### src/rtl/output_spike_monitor.sv
// Counts output-layer spikes per neuron over windows of SNN time steps and
// queues one {count0, count1, window index} result per window in a small FIFO.
module output_spike_monitor #(
    parameter int CNT_W      = 8,
    parameter int FIFO_DEPTH = 4
) (
    input  logic             system_clock,
    input  logic             reset,
    input  logic             enable,
    input  logic             delay_clk,
    input  logic [1:0]       output_spikes,
    input  logic [7:0]       window_len,
    input  logic             count_ready,
    output logic             count_valid,
    output logic [CNT_W-1:0] spike_count0,
    output logic [CNT_W-1:0] spike_count1,
    output logic [7:0]       window_index,
    output logic             overflow
);

    localparam int AW = (FIFO_DEPTH > 1) ? $clog2(FIFO_DEPTH) : 1;

    typedef enum logic {IDLE, RUN} state_t;

    typedef struct packed {
        logic [CNT_W-1:0] c0;
        logic [CNT_W-1:0] c1;
        logic [7:0]       idx;
    } entry_t;

    state_t           state_q, state_d;
    logic             delayClk_q;
    logic [7:0]       step_q, step_d;
    logic [7:0]       len_q, len_d;
    logic             fresh_q, fresh_d;
    logic [CNT_W-1:0] cnt0_q, cnt0_d, cnt1_q, cnt1_d;
    logic [7:0]       winIdx_q, winIdx_d;
    logic [AW-1:0]    rdPtr_q, rdPtr_d, wrPtr_q, wrPtr_d;
    logic [AW:0]      occ_q, occ_d;
    logic             overflow_q, overflow_d;
    entry_t           mem [FIFO_DEPTH];

    logic             tick, countTick, close, full, push, pop;
    logic [7:0]       effLen, stepInc;
    logic [CNT_W-1:0] sat0, sat1;
    entry_t           newEntry, head;

    // fresh_q marks a window start, where window_len is taken live and latched;
    // the 8-bit step wrap makes window_len=0 close on the 256th step.
    always_comb begin
        state_d    = enable ? RUN : IDLE;
        tick       = delay_clk & ~delayClk_q;
        countTick  = tick && (state_q == RUN);
        effLen     = fresh_q ? window_len : len_q;
        stepInc    = step_q + 8'd1;
        sat0       = (cnt0_q == '1) ? cnt0_q : cnt0_q + CNT_W'(output_spikes[0]);
        sat1       = (cnt1_q == '1) ? cnt1_q : cnt1_q + CNT_W'(output_spikes[1]);
        close      = countTick && (stepInc == effLen);
        full       = (occ_q == (AW+1)'(FIFO_DEPTH));
        pop        = count_valid && count_ready;
        push       = close && (!full || pop);
        newEntry   = '{c0: sat0, c1: sat1, idx: winIdx_q};

        step_d     = step_q;
        len_d      = len_q;
        fresh_d    = fresh_q;
        cnt0_d     = cnt0_q;
        cnt1_d     = cnt1_q;
        winIdx_d   = winIdx_q;
        overflow_d = overflow_q | (close && full && !pop);
        rdPtr_d    = pop  ? rdPtr_q + AW'(1) : rdPtr_q;
        wrPtr_d    = push ? wrPtr_q + AW'(1) : wrPtr_q;

        if (countTick) begin
            fresh_d = 1'b0;
            len_d   = effLen;
            step_d  = stepInc;
            cnt0_d  = sat0;
            cnt1_d  = sat1;
        end
        if (close) begin
            fresh_d  = 1'b1;
            step_d   = '0;
            cnt0_d   = '0;
            cnt1_d   = '0;
            winIdx_d = winIdx_q + 8'd1;
        end

        occ_d = occ_q;
        if (push && !pop)
            occ_d = occ_q + (AW+1)'(1);
        else if (pop && !push)
            occ_d = occ_q - (AW+1)'(1);
    end

    always_ff @(posedge system_clock) begin
        if (reset) begin
            state_q    <= IDLE;
            delayClk_q <= 1'b0;
            step_q     <= '0;
            len_q      <= '0;
            fresh_q    <= 1'b1;
            cnt0_q     <= '0;
            cnt1_q     <= '0;
            winIdx_q   <= '0;
            rdPtr_q    <= '0;
            wrPtr_q    <= '0;
            occ_q      <= '0;
            overflow_q <= 1'b0;
        end else begin
            state_q    <= state_d;
            delayClk_q <= delay_clk;
            step_q     <= step_d;
            len_q      <= len_d;
            fresh_q    <= fresh_d;
            cnt0_q     <= cnt0_d;
            cnt1_q     <= cnt1_d;
            winIdx_q   <= winIdx_d;
            rdPtr_q    <= rdPtr_d;
            wrPtr_q    <= wrPtr_d;
            occ_q      <= occ_d;
            overflow_q <= overflow_d;
        end
    end

    // Storage needs no reset: the head is masked whenever occupancy is zero.
    always_ff @(posedge system_clock) begin
        if (!reset && push)
            mem[wrPtr_q] <= newEntry;
    end

    always_comb begin
        head         = mem[rdPtr_q];
        count_valid  = (occ_q != '0);
        spike_count0 = count_valid ? head.c0  : '0;
        spike_count1 = count_valid ? head.c1  : '0;
        window_index = count_valid ? head.idx : '0;
        overflow     = overflow_q;
    end

endmodule

### config.mk
export PLATFORM = ihp-sg13g2
export DESIGN_NAME = output_spike_monitor
export DESIGN_NICKNAME = d
export VERILOG_FILES = /design/src/rtl/output_spike_monitor.sv
export SDC_FILE = /design/constraint.sdc
export NUM_CORES = 1
export LEC_CHECK = 0
export BUFFER_PORTS_ARGS = -buffer_cell sg13g2_buf_2
export CORE_MARGIN = 24
export CORE_UTILIZATION = 35
export CTS_CLUSTER_SIZE = 5
export DETAILED_ROUTE_END_ITERATION = 12
export GPL_ROUTABILITY_DRIVEN = 0
export SLEW_MARGIN = 5
export SYNTH_ARGS = -nofsm -noshare
export SYNTH_HDL_FRONTEND = slang
export SYNTH_SLANG_ARGS = --single-unit
### constraint.sdc
create_clock -name system_clock -period 4.6 [get_ports system_clock]
set_input_delay 0.23 -clock system_clock [delete_from_list [all_inputs] [get_ports system_clock]]
set_output_delay 0.23 -clock system_clock [all_outputs]
set_load 0.05 [all_outputs]
---- Yosys cells after proc, flatten, opt, wreduce, memory -nomap -nowiden ----
Memory sizes are Yosys's and may differ from the RTL's. A register that Yosys moved wholly into a read port is not among the register bits.
Index checks and enable logic that the tools add are counted.
storage, ports and cells
  input bits .............................. 15
  RAM bits ................................ 96
  bits in read-only memories .............. 0
  bits in registers ....................... 51
  word-level logic and storage cells ...... 58
  memories ................................ 1
  latch bits .............................. 0
  output and inout bits ................... 26
memories
  name  words  width  read ports  clocked after Yosys merged registers in  wr ports  RTL line  text
  mem   4      24     1           1                                        1         41        entry_t mem [FIFO_DEPTH];
cells by class
  equal/unequal tests ..................... 4
  div/mod/pow operators ................... 0
  order comparisons ....................... 0
  $add $sub $neg .......................... 8
  bitwise logic cells ..................... 3
  multiply operators ...................... 0
  muxes and demuxes ....................... 13
  shift operators ......................... 0
  reduce and logical (&&, ||, !) cells .... 17
operators with widths
  cell                   number
  $mux W8                6
  $add A8 B1 Y8          2
  $add A8 B1 Y8 const B  2
  $eq A8 B8 Y1 const B   2
  $logic_and A1 B1 Y1    9
  $eq A8 B8 Y1           1
  $mux W3                2
  $add A2 B1 Y2 const B  2
  $logic_not A1 Y1       4
  $mux W2                2
  $add A3 B1 Y3 const B  1
  $eq A3 B3 Y1 const B   1
  $mux W1                3
  $reduce_bool A3 Y1     1
  $sub A3 B1 Y3 const B  1
  $reduce_bool A2 Y1     1
  $reduce_or A2 Y1       1
  $and A1 B1 Y1          1
  $logic_or A1 B1 Y1     1
  $not A1 Y1             1
  $or A1 B1 Y1           1

---- Longest topological paths before layout ----
Gate-level depths: netlist (run 1).
  word-level depth ........................ 9
  gate-level depth with buffers ........... 12
  depth with buffers taken out ............ 7

---- Worst setup path before layout (run 1) ----
No wires, ideal clock.
  kind .................................... register to register
  start ................................... reg fresh_q
  end ..................................... mem mem[2][12] (netlist bit)
  arrival ................................. 1.689 ns
  path slack .............................. 2.788 ns
  data required time ...................... 4.477 ns
  stages on the path, launching flop included .. 12
  period minus slack after synthesis ...... 1.812 ns
  setup time .............................. 0.123 ns
  path buffers ............................ 4
  cell sequence ........................... dfrbpq_1 mux2_2 xnor2_1 or4_1 a221oi_1 buf_2 and4_1 buf_2 and4_1 buf_8 buf_8 mux2_1
on the way
  cells in the longest elaborated chain, start to end .. 7
ends and longest elaborated chain
  element                        RTL line  text
  start: declaration             35        logic fresh_q, fresh_d;
  start signal: assignment       115       fresh_q <= fresh_d;
  $mux W8                        54        effLen = fresh_q ? window_len : len_q;
  $eq A8 B8 Y1                   58        close = countTick && (stepInc == effLen);
  $logic_and A1 B1 Y1            58
  $logic_and A1 B1 Y1            61        push = close && (!full || pop);
  $logic_and A1 B1 Y1            128       if (!reset && push)
  $mux W1                        128
  $mux W1 (not written as such)  129       mem[wrPtr_q] <= newEntry;
  end: declaration               41
No other way between the ends.

---- Worst setup path in the final report (run 1) ----
  start ................................... reg fresh_q
  end ..................................... mem mem[0][17] (netlist bit)
The elaborated chain is that of the path after synthesis.

==> results of run 1 <==
-- how the worst min path moves through the flow --
stage / start / end
6_report: enable / state_q
5_1_grt: enable / state_q
4_1_cts: enable / state_q
3_5_place_dp: overflow / overflow
3_3_place_gp: overflow / overflow
2_1_floorplan: cnt1_q[7] / cnt1_q[7]
-- cell families (layout without fill, tap and decap cells) --
group / count (synthesis) / count (layout)
other: 1 / 149
muxes: 137 / 137
DFF: 149 / 149
AOI/OAI and AO/OA: 47 / 47
xor gates and xnor gates: 27 / 27
buffers and inverters: 73 / 155
and+or+nand+nor: 200 / 200
-- cell usage after synthesis (all sizes together) --
| cell | count |
|---|---|
| a21o | 4 |
| a21oi | 28 |
| a221oi | 3 |
| a22oi | 1 |
| and2 | 6 |
| and3 | 9 |
| and4 | 5 |
| buf | 56 |
| dfrbpq | 149 |
| inv | 17 |
| mux2 | 113 |
| mux4 | 24 |
| nand2 | 42 |
| nand2b | 8 |
| nand3 | 17 |
| nand3b | 3 |
| nand4 | 8 |
| nor2 | 52 |
| nor2b | 30 |
| nor3 | 11 |
| nor4 | 2 |
| o21ai | 11 |
| or2 | 4 |
| or3 | 1 |
| or4 | 2 |
| tiehi | 1 |
| xnor2 | 17 |
| xor2 | 10 |
-- flip-flops by register name, summed over array words and instances (netlist names), named ones only --
register and flops:
fresh_q 1, rdPtr_q 2, winIdx_q 8, overflow 1, delayClk_q 1, state_q 1, cnt0_q 8, mem 96
step_q 8, len_q 8, wrPtr_q 2, occ_q 3, cnt1_q 8
-- per-layer routing --
metal / part of all wire (%) / vias to the layer above / track usage, % / wire length (microns)
Metal5: 0 / - / 0 / 0
Metal1: - / 2646 / - / -
Metal2: 52 / 2126 / 11.08 / 11090
Metal3: 48 / 35 / 8.526 / 10260
Metal4: 0.67 / 0 / 0.02830 / 143
-- layout make-up --
cell class	count	share of cell area [%]
Tie cell	149	6.650
Multi-Input combinational cell	411	34.35
Clock buffer	49	9.249
Timing Repair Buffer	78	3.927
Inverter	17	0.5690
Sequential cell	149	44.88
Clock inverter	11	0.3682
-- per-stage QoR --
stage / instances / util [%] / hold WS, ps
4_1_cts: 864 / 42.66 / 9.493
5_1_grt: 864 / 42.66 / 10.85
2_1_floorplan: 782 / - / 276.6
6_report: 864 / 42.66 / 20.60
3_3_place_gp: 804 / 38.55 / 274.3
3_5_place_dp: 804 / 38.55 / 277.4
-- power by group --
group | internal, mW | switching, mW | total (mW)
logic | 0.0712 | 0.0686 | 0.140
registers | 1.77 | 0.00785 | 1.78
clock network | 1.04 | 0.453 | 1.49
total | 2.88 | 0.530 | 3.41
-- critical path, stage by stage, from the launching register on --
cell and delay [ps]:
dfrbpq_1 250, buf_1 190, mux2_1 180, nor2_1 60, or4_1 160, a221oi_1 280
nand4_1 310, nor4_2 280, buf_1 290, buf_1 280, mux2_1 220
==> summary.md, run 1 <==
| Metric | Value |
|---|---|
| Antenna viol nets, final | 0 |
| Row Count | 51 |
| Yosys reg bits | approximately 150 |
| Total power | around 3.4 mW |
| Post-cts resize count | 0 |
| CTS Buf Count | a little under 50 |
| Type of origin of the critical path | register |
| Critical path origin | fresh_q |
| Clk root buf | buf_8 |
| Slack of the critical path | between 1500 and 2000 ps |
| Synthesized cell area | between 10000 and 15000 sq um |
| Top cell type by total area after synthesis | dfrbpq_1 |
| Multi-input gate area | around 5600 sq um |
| Post-synthesis cell count | approximately 630 |
| Max Transition Viols Final | 0 |
| Clock skew | about 15 ps |
| Setup repair bufs after CTS | 0 |
| DP Area | about 15000 sq um |
| Hold/Removal Path Class | input pin to register |
| Yosys top cell area share | approximately 53% |
| Die Y | 246.2 microns |
| Initial antenna violation count | 0 |
| Mux share of post-synthesis cell area | between 20% and 30% |
| 1st-iter DRT viols | between 100 and 150 |
| Worst-Margin Slew | 652.0 ps |
| Min cycle time layout | 2616 ps |
| Post-Route WL | 21500 microns |
| Largest net degree at the start of global routing | 17 |
| Final setup violation count | 0 |
| Total GRT Usage | under 10% |
| Vias | roughly 4800 |
| Layout area overhead | 18.31% |
| Setup Total Neg Slack | 0 ps |
| Mean Syn Cell Area | 21.68 sq um |
| Clock latency at the later pin of the worst-skew pair | ~370 ps |
| Cell variety after synth | 33 |
| Core ar. | about 38000 sq um |
| Sequential share of the synthesized area | a little over half |
| Hold Path Depth | 2 |
| Die width | ~250 microns |
| Register-to-register setup slack | 1980 ps |
| Dpl ws | roughly 1900 ps |
| N_diodes | 0 |
| Fillcell total | approximately 2200 |
| Synth area leaders | dfrbpq_1 (53%), mux2_1 (15%), mux4_1 (6.7%), nor2_1 (2.7%), nand2_1 (2.2%) |
| Synth Warn # | 1 |
| Post-detail-place hpwl | roughly 16000 microns |
| CP Capture Type | register |
| Unrepaired setup endpoints after global routing | false |
| F_max | roughly 380 MHz |
| Crit Reg-Reg Startpoint | fresh_q |
| Xor/xnor share of the synthesized area | approximately 2.9% |
| Overflow after GRT | 0 |
| Simple-gate share of the synthesized area | ~13% |
| I/O Pins | slightly above 40 |
| First-pass GRT wire length | around 35000 microns |
| Pwr Density | around 210 nW/um^2 |
| RR Endpoint | mem[0][17] |
| Max-slew headroom | 74.00% |
| Drt pass-1 iters | 4 |
| Vias/cell | 5.564 |
| H-Tree Depth | 5 |
| Largest family of logic cells by synthesized area | multiplexers |
| Worst r2r path cells | 10 |
| Design Area, Final | around 16000 sq um |
| CTS tree | done |
| Register area | approximately 7300 sq um |
| WS Path Type | register to register |
| Tapcells | 0 |
| Starting density of the core | between 30 and 40% |
| Die area | between 60000 and 70000 sq um |
| Worst ir drop on vdd | 4857 uV |
| Compound-Gate Fraction of Synth Area | ~3.3% |
| CP required | approximately 4900 ps |
| Final hold violation count | 0 |
| Most frequent cells in the layout | dfrbpq_1 (149), tiehi (149), mux2_1 (112) |
| Max-fanout violation count | 1 |
| Status | complete, but fails checks |
| Nets@finish | slightly below 900 |
| Crit share post-route | 56.87% |
| End point of the critical path | mem[0][17] |
| Clock Sinks | around 150 |
| CTS max path bufs | 3 |
| CP max FO | 8 |
| IO Port Bufs | 40 |
| DRC Markers | 0 |
| Max-cap viol count | 0 |
| Fraction of layout cells with a size suffix above 1 | between 10% and 20% |
| Static Leak | roughly 1500 nW |
| Routed WL per cell | 24.88 microns |
| Failing checks | fanout limit |
| Clk slew on worst S/H paths | ~30 ps |
| Crit path DAT | ~2900 ps |
| Hold Buf Count CTS | 0 |
| Vias in the first global route | between 5000 and 6000 |
No activity file was read; power rests on OpenSTA's default activity.
==> run 2: changes to the inputs <==
--- a/config.mk
+++ b/config.mk
@@ -5,6 +5,7 @@
 export SDC_FILE = /design/constraint.sdc
 export NUM_CORES = 1
 export LEC_CHECK = 0
+export ABC_AREA = 1
 export BUFFER_PORTS_ARGS = -buffer_cell sg13g2_buf_2
 export CORE_MARGIN = 24
 export CORE_UTILIZATION = 35
==> constraint.sdc (replaced) <==
create_clock -name system_clock -period 2.6 [get_ports system_clock]
set_input_delay 0.13 -clock system_clock [delete_from_list [all_inputs] [get_ports system_clock]]
set_output_delay 0.13 -clock system_clock [all_outputs]
set_load 0.05 [all_outputs]
==> summary.md, run 2 <==
| Metric | Value |
|---|---|
| Status | complete, but fails checks |
| Failing checks | fanout limit |
| Total GRT Usage | under 10% |
| Nets@finish | roughly 1200 |
| CTS Buf Count | between 40 and 50 |
| CP cell instances | nand3_1 > nor3_2 > nand3_1 > nand2_1 > nand2_1 > nand2_1 > nand3_1 > nor3_2 > inv_1 > nor3_2 > buf_1 > buf_1 > nand2_1 > o21ai_1 |
| Max-cap viol count | 0 |
| Final hold violation count | 0 |
| Crit Reg-Reg Startpoint | step_q[1] |
| Overflow after GRT | 0 |
| Drt pass-1 iters | 4 |
| Bufs and invs on worst path | 3 |
| Top cell type by total area after synthesis | dfrbpq_1 |
| Antenna viol nets, final | 0 |
| Max-slew headroom | just over 80% |
| RR Endpoint | mem[2][20] |
| Die Y | ~250 microns |
| DRC Markers | 0 |
| Crit path DAT | about 2500 ps |
| Post-detail-place hpwl | around 18000 microns |
| Sw Pwr | roughly 1.5 mW |
| N_diodes | 0 |
| F_max | ~440 MHz |
| Largest net degree at the start of global routing | 17 |
| IO Port Bufs | 40 |
| Fraction of layout cells with a size suffix above 1 | under 10% |
| Vias | between 6000 and 7000 |
| Sequential share of the synthesized area | between 50% and 60% |
| CP top delay family | simple AND/OR/NAND/NOR gates |
| Top Layer Used | Metal5 |
| First-pass GRT wire length | between 30000 and 40000 microns |
| Setup Total Neg Slack | 0 ps |
| Switching part of the total | approximately 23% |
| Most frequent cells in the layout | nand2_1 (164), dfrbpq_1 (149), tiehi (149) |
| Starting density of the core | between 30% and 40% |
| Gate power share | 14.0% |
| Row Count | 51 |
| Critical Path Stages | 14 |
| Synthesized cell area | 13850 sq um |
| Most instantiated library cell after synthesis | nand2_1 |
| Hold Startpoint | count_ready |
| Hold Path Depth | 4 |
| Vias/cell | approximately 5.2 |
| Type of origin of the critical path | register |
| Internal power | between 5 and 6 mW |
| Slowest-stage cell, CP | dfrbpq_1 |
| Layout area overhead | 22.18% |
| End point of the critical path | mem[2][20] |
| Core ar. | about 38000 sq um |
| Clock skew | just under 6 ps |
| Cell variety after synth | 24 |
| Die area | about 61000 sq um |
| 1st-iter DRT viols | 200 |
| Clock power frac | between 30% and 40% |
| Max Transition Viols Final | 0 |
| Min cycle time layout | between 2000 and 2500 ps |
| WS Path Type | register to register |
| Post-synthesis cell count | approximately 940 |
| Synth cell count leaders | nand2_1 (164), dfrbpq_1 (149), o21ai_1 (143) |
| Final setup violation count | 0 |
| Mean Syn Cell Area | about 15 sq um |
| Yosys top cell area share | 52.68% |
| Metal2 wire length | 12300 microns |
| H-Tree Depth | 5 |
| Clk slew on worst S/H paths | 30 ps |
| CP required | 2840 ps |
| Unrepaired setup endpoints after global routing | false |
| CP Capture Type | register |
| Most common cell after layout, fill and taps aside | nand2_1 |
| Tapcells | 0 |
| Crit share post-route | ~87% |
| Max-fanout violation count | 1 |
| Post-Route WL | around 24000 microns |
| Register-to-register setup slack | 340 ps |
| Routed WL per cell | between 15 and 20 microns |
| DR WL Metal4 | about 430 microns |
| CP max FO | 8 |
| Static Leak | about 1400 nW |
| Clock Sinks | 149 |
| Pwr Density | roughly 400 nW/um^2 |
| Worst ir drop on vdd | between 4000 and 5000 uV |
| Crit-path max cell delay | roughly 220 ps |
| Initial antenna violation count | 0 |
| CTS max path bufs | 3 |
| Worst-Margin Slew | between 400 and 500 ps |
| Synth area leaders | dfrbpq_1 (53%), o21ai_1 (9.4%), nand2_1 (8.6%), a21oi_1 (5.6%), inv_1 (4.8%) |
| Synth Warn # | 1 |
| Clock latency at the later pin of the worst-skew pair | about 370 ps |
| Vias in the first global route | about 6600 |
| Max FFs per register | between 90 and 100 |
| I/O Pins | between 40 and 50 |
| Synth Flop Type | dfrbpq_1 |
| Yosys reg bits | 149 |
| Clk root buf | buf_8 |
| Setup repair bufs after CTS | 0 |
| Crit-path most repeated cell | nand2_1 |
| Hold/Removal Path Class | input pin to register |
| Total power | roughly 6.7 mW |
| Critical path origin | step_q[1] |
| Die width | ~250 microns |
| Worst r2r path cells | 14 |
| CTS tree | done |
| Sequential fraction of design power | a little under half |
| Metal3 routed WL | roughly 11000 microns |
| Most flop-heavy register | mem |
==> run 2: changes by cell type after synthesis, sizes merged, moves of 9 or more <==
cell,change
o21ai,+132
nand2,+123
mux2,-113
inv,+106
a21oi,+57
nand2b,+48
nand3,+25
mux4,-24
nor2b,-24
nor2,+21
xor2,-10
and3,-9
==> run 2: final cells by class <==
cell class	instances	area [sq um]
clock buffer	49	1504
clock inverter	11	59.88
fill	2403	21380
inverter	123	669.5
multi-input combinational	615	5303
sequential	149	7299
tie	149	1081
timing repair buffer	120	1011
==> run 2: worst reg2reg max path, delay by kind of cell, from the launching register on <==
| kind | cells | stage delay (ps) |
|---|---|---|
| AO/OA/AOI/OAI | 1 | 50 |
| buffers and inverters | 3 | 500 |
| AND/OR/NAND/NOR | 10 | 1360 |
| flip-flops | 1 | 220 |
==> run 2: cells by family (layout without fill, tap and decap cells) <==
kind of cell	count (synthesis)	in the layout	share of synthesized area (%)
and+or+nand+nor	367	367	21.27
buffers and inverters	176	303	8.984
AOI/OAI and AO/OA	229	229	15.02
DFF	149	149	52.68
xor gates and xnor gates	19	19	1.991
other	1	149	0.05238
==> run 2: power by group through the flow <==
stage / clock, mW / combinational [mW] / sequential [mW]
after global placement: 0 / 0.929 / 3.12
after global routing: 2.80 / 1.05 / 3.09
after detailed placement: 0 / 0.937 / 3.12
final: 2.64 / 0.934 / 3.09
after CTS: 2.67 / 0.946 / 3.09
after floorplan: 0 / 0.663 / 3.10
==> run 2: what timing repair did <==
| item | 4_1_cts | 5_1_grt |
|---|---|---|
| hold endpoints to repair | 4 | 0 |
| hold buffers | 5 | 0 |
| gates resized for setup | 0 | 0 |
==> run 2: how the worst min path moves through the flow <==
stage	to
6_report	overflow
2_1_floorplan	delayClk_q
5_1_grt	overflow
3_5_place_dp	overflow
4_1_cts	overflow
3_3_place_gp	mem[1][16]
==> run 2: layer usage <==
metal   vias up  GRT usage (%)
Metal1     3526              -
Metal5        -              0
Metal3       92          9.050
Metal4        4              0
Metal2     2759          12.59
==> run 2: through the flow <==
step / hold slack, ps / worst slack [ps] / instances / cell area [sq um] / utilization, %
after floorplan: 220.1 / 929.4 / 1089 / 14930 / -
after global placement: 276.3 / 446.4 / 1151 / 15280 / 39.89
after detailed placement: 276.9 / 361.5 / 1151 / 15280 / 39.89
after CTS: 10.71 / 356.0 / 1216 / 16930 / 44.19
after global routing: 16.65 / 51.26 / 1216 / 16930 / 44.19
final: 31.69 / 339.8 / 1216 / 16930 / 44.19
==> run 3: changes to the inputs <==
==> constraint.sdc (replaced) <==
create_clock -name system_clock -period 2.6 [get_ports system_clock]
set_input_delay 0.13 -clock system_clock [delete_from_list [all_inputs] [get_ports system_clock]]
set_output_delay 0.13 -clock system_clock [all_outputs]
set_load 0.005 [all_outputs]
==> summary.md, run 3 (synthesis gave the netlist of run 2 again) <==
| Metric | Value |
|---|---|
| Max-fanout violation count | 1 |
| Final hold violation count | 0 |
| Setup repair bufs after CTS | 0 |
| CP cell instances | nand3_1 > nor3_2 > nand3_1 > nand2_1 > nand2_1 > nand2_1 > nand3_1 > nor3_2 > nand2_2 > nor2b_2 > buf_1 > buf_1 > nand2_1 > o21ai_1 |
| Most common cell after layout, fill and taps aside | nand2_1 |
| Antenna viol nets, final | 0 |
| 1st-iter DRT viols | roughly 250 |
| Die width | about 250 microns |
| Hold/Removal Path Class | input pin to register |
| Pwr Density | 385.3 nW/um^2 |
| Row Count | between 50 and 60 |
| Slowest-stage cell, CP | dfrbpq_1 |
| Vias in the first global route | 6505 |
| Core ar. | 38310 sq um |
| Initial antenna violation count | 0 |
| Internal power | 5.162 mW |
| CP required | between 2000 and 3000 ps |
| Type of origin of the critical path | register |
| Nets@finish | between 1000 and 1500 |
| Routed WL per cell | 19.82 microns |
| Layout area overhead | 21.88% |
| Most flop-heavy register | mem |
| Post-detail-place hpwl | between 15000 and 20000 microns |
| Drt pass-1 iters | 4 |
| IO Port Bufs | 40 |
| Total GRT Usage | around 5.3% |
| First-pass GRT wire length | ~40000 microns |
| Crit-path max cell delay | 230 ps |
| Design Area, Final | 16890 sq um |
| Max Transition Viols Final | 0 |
| I/O Pins | 41 |
| Worst r2r path cells | 14 |
| Final setup violation count | 0 |
| N_diodes | 0 |
| Tapcells | 0 |
| DP Area | approximately 15000 sq um |
| Finished Core Util | ~44% |
| DR WL Metal4 | between 200 and 250 microns |
| DRC Markers | 0 |
| Worst-Margin Slew | 440.7 ps |
| CP Capture Type | register |
| Min cycle time layout | 2230 ps |
| Static Leak | 1415 nW |
| Failing checks | fanout limit |
| Die area | 60990 sq um |
| Max FFs per register | 96 |
| Clk root buf | buf_8 |
| Vias | between 6000 and 7000 |
| Unrepaired setup endpoints after global routing | false |
| Switching part of the total | between 20% and 30% |
| Max-slew headroom | slightly above 80% |
| CTS Buf Count | 49 |
| Clock power frac | about two fifths |
| Starting density of the core | ~36% |
| Worst ir drop on vdd | around 6600 uV |
| Sequential fraction of design power | a little under half |
| Hold Path Depth | 4 |
| Max-cap viol count | 0 |
| Crit-path most repeated cell | nand2_1 |
| Largest net degree at the start of global routing | 17 |
| Metal2 wire length | 12900 microns |
| Setup Total Neg Slack | 0 ps |
| Clock skew | roughly 19 ps |
| Clk slew on worst S/H paths | 30 ps |
| Sw Pwr | ~1.3 mW |
| Fraction of layout cells with a size suffix above 1 | 8.402% |
| Gate power share | a little under an eighth |
| Overflow after GRT | 0 |
| Clock Sinks | 149 |
| F_max | about 450 MHz |
| Die Y | ~250 microns |
| Metal3 routed WL | between 10000 and 15000 microns |
| WS Path Type | register to register |
| Crit share post-route | 85.78% |
| Crit path DAT | 2470 ps |
| Clock latency at the later pin of the worst-skew pair | between 300 and 400 ps |
| Most frequent cells in the layout | nand2_1 (164), dfrbpq_1 (149), tiehi (149) |
| Post-Route WL | approximately 24000 microns |
| CTS tree | done |
| Vias/cell | slightly above 5 |
| Status | complete, but fails checks |
| CTS max path bufs | 3 |
| H-Tree Depth | 5 |
| CP max FO | 8 |
## run 3: power groups by stage
stage               logic (mW)  clock network (mW)  registers, mW
floorplan                0.491                   0           3.10
global placement         0.772                   0           3.11
detailed placement       0.774                   0           3.11
CTS                      0.784                2.67           3.09
global route             0.884                2.78           3.09
finish                   0.775                2.64           3.09
## run 3: final timing paths
path | start | endpoint | slack, ps
max reg2reg | step_q[1] | mem[3][3] | 370
max | step_q[1] | mem[3][3] | 370
min | count_ready | overflow | 50
min reg2reg | mem[0][11] | mem[0][11] | 280
## run 3: critical path: cells and delay by family, from the launching register on
kind	cells	cell delay (ps)
DFF	1	230
buffers and inverters	2	370
AOI/OAI and AO/OA	1	40
and+or+nand+nor	11	1460
## run 3: final cells by class
cell class / count / area, sq um
repair buffers: 118 / 968.9
clock inverters: 11 / 59.88
flip-flops and latches: 149 / 7299
inverters: 123 / 669.5
multi-input cells: 615 / 5303
tie cells: 149 / 1081
clock buffers: 49 / 1504
fillers: 2373 / 21420
## run 3: repair_timing
| item | 4_1_cts | 5_1_grt |
|---|---|---|
| resized for setup | 0 | 0 |
| hold endpoints to repair | 6 | 0 |
| hold buffers | 3 | 0 |
## run 3: stage by stage
stage / instances / power [mW] / worst slack [ps] / hold slack [ps]
final: 1214 / 6.506 / 369.8 / 52.97
after CTS: 1214 / 6.550 / 364.1 / 29.38
after detailed placement: 1151 / 3.889 / 383.8 / 278.6
after global routing: 1214 / 6.760 / 99.61 / 68.99
after floorplan: 1089 / 3.592 / 929.4 / 220.1
after global placement: 1151 / 3.886 / 514.0 / 275.2
## run 3: layer usage
| layer | track usage, % | up-vias | part of all wire (%) |
|---|---|---|---|
| Metal1 | - | 3522 | - |
| Metal2 | 12.69 | 2652 | 54 |
| Metal3 | 8.961 | 65 | 45 |
| Metal4 | 0 | 0 | 1.0 |
| Metal5 | 0 | - | 0 |
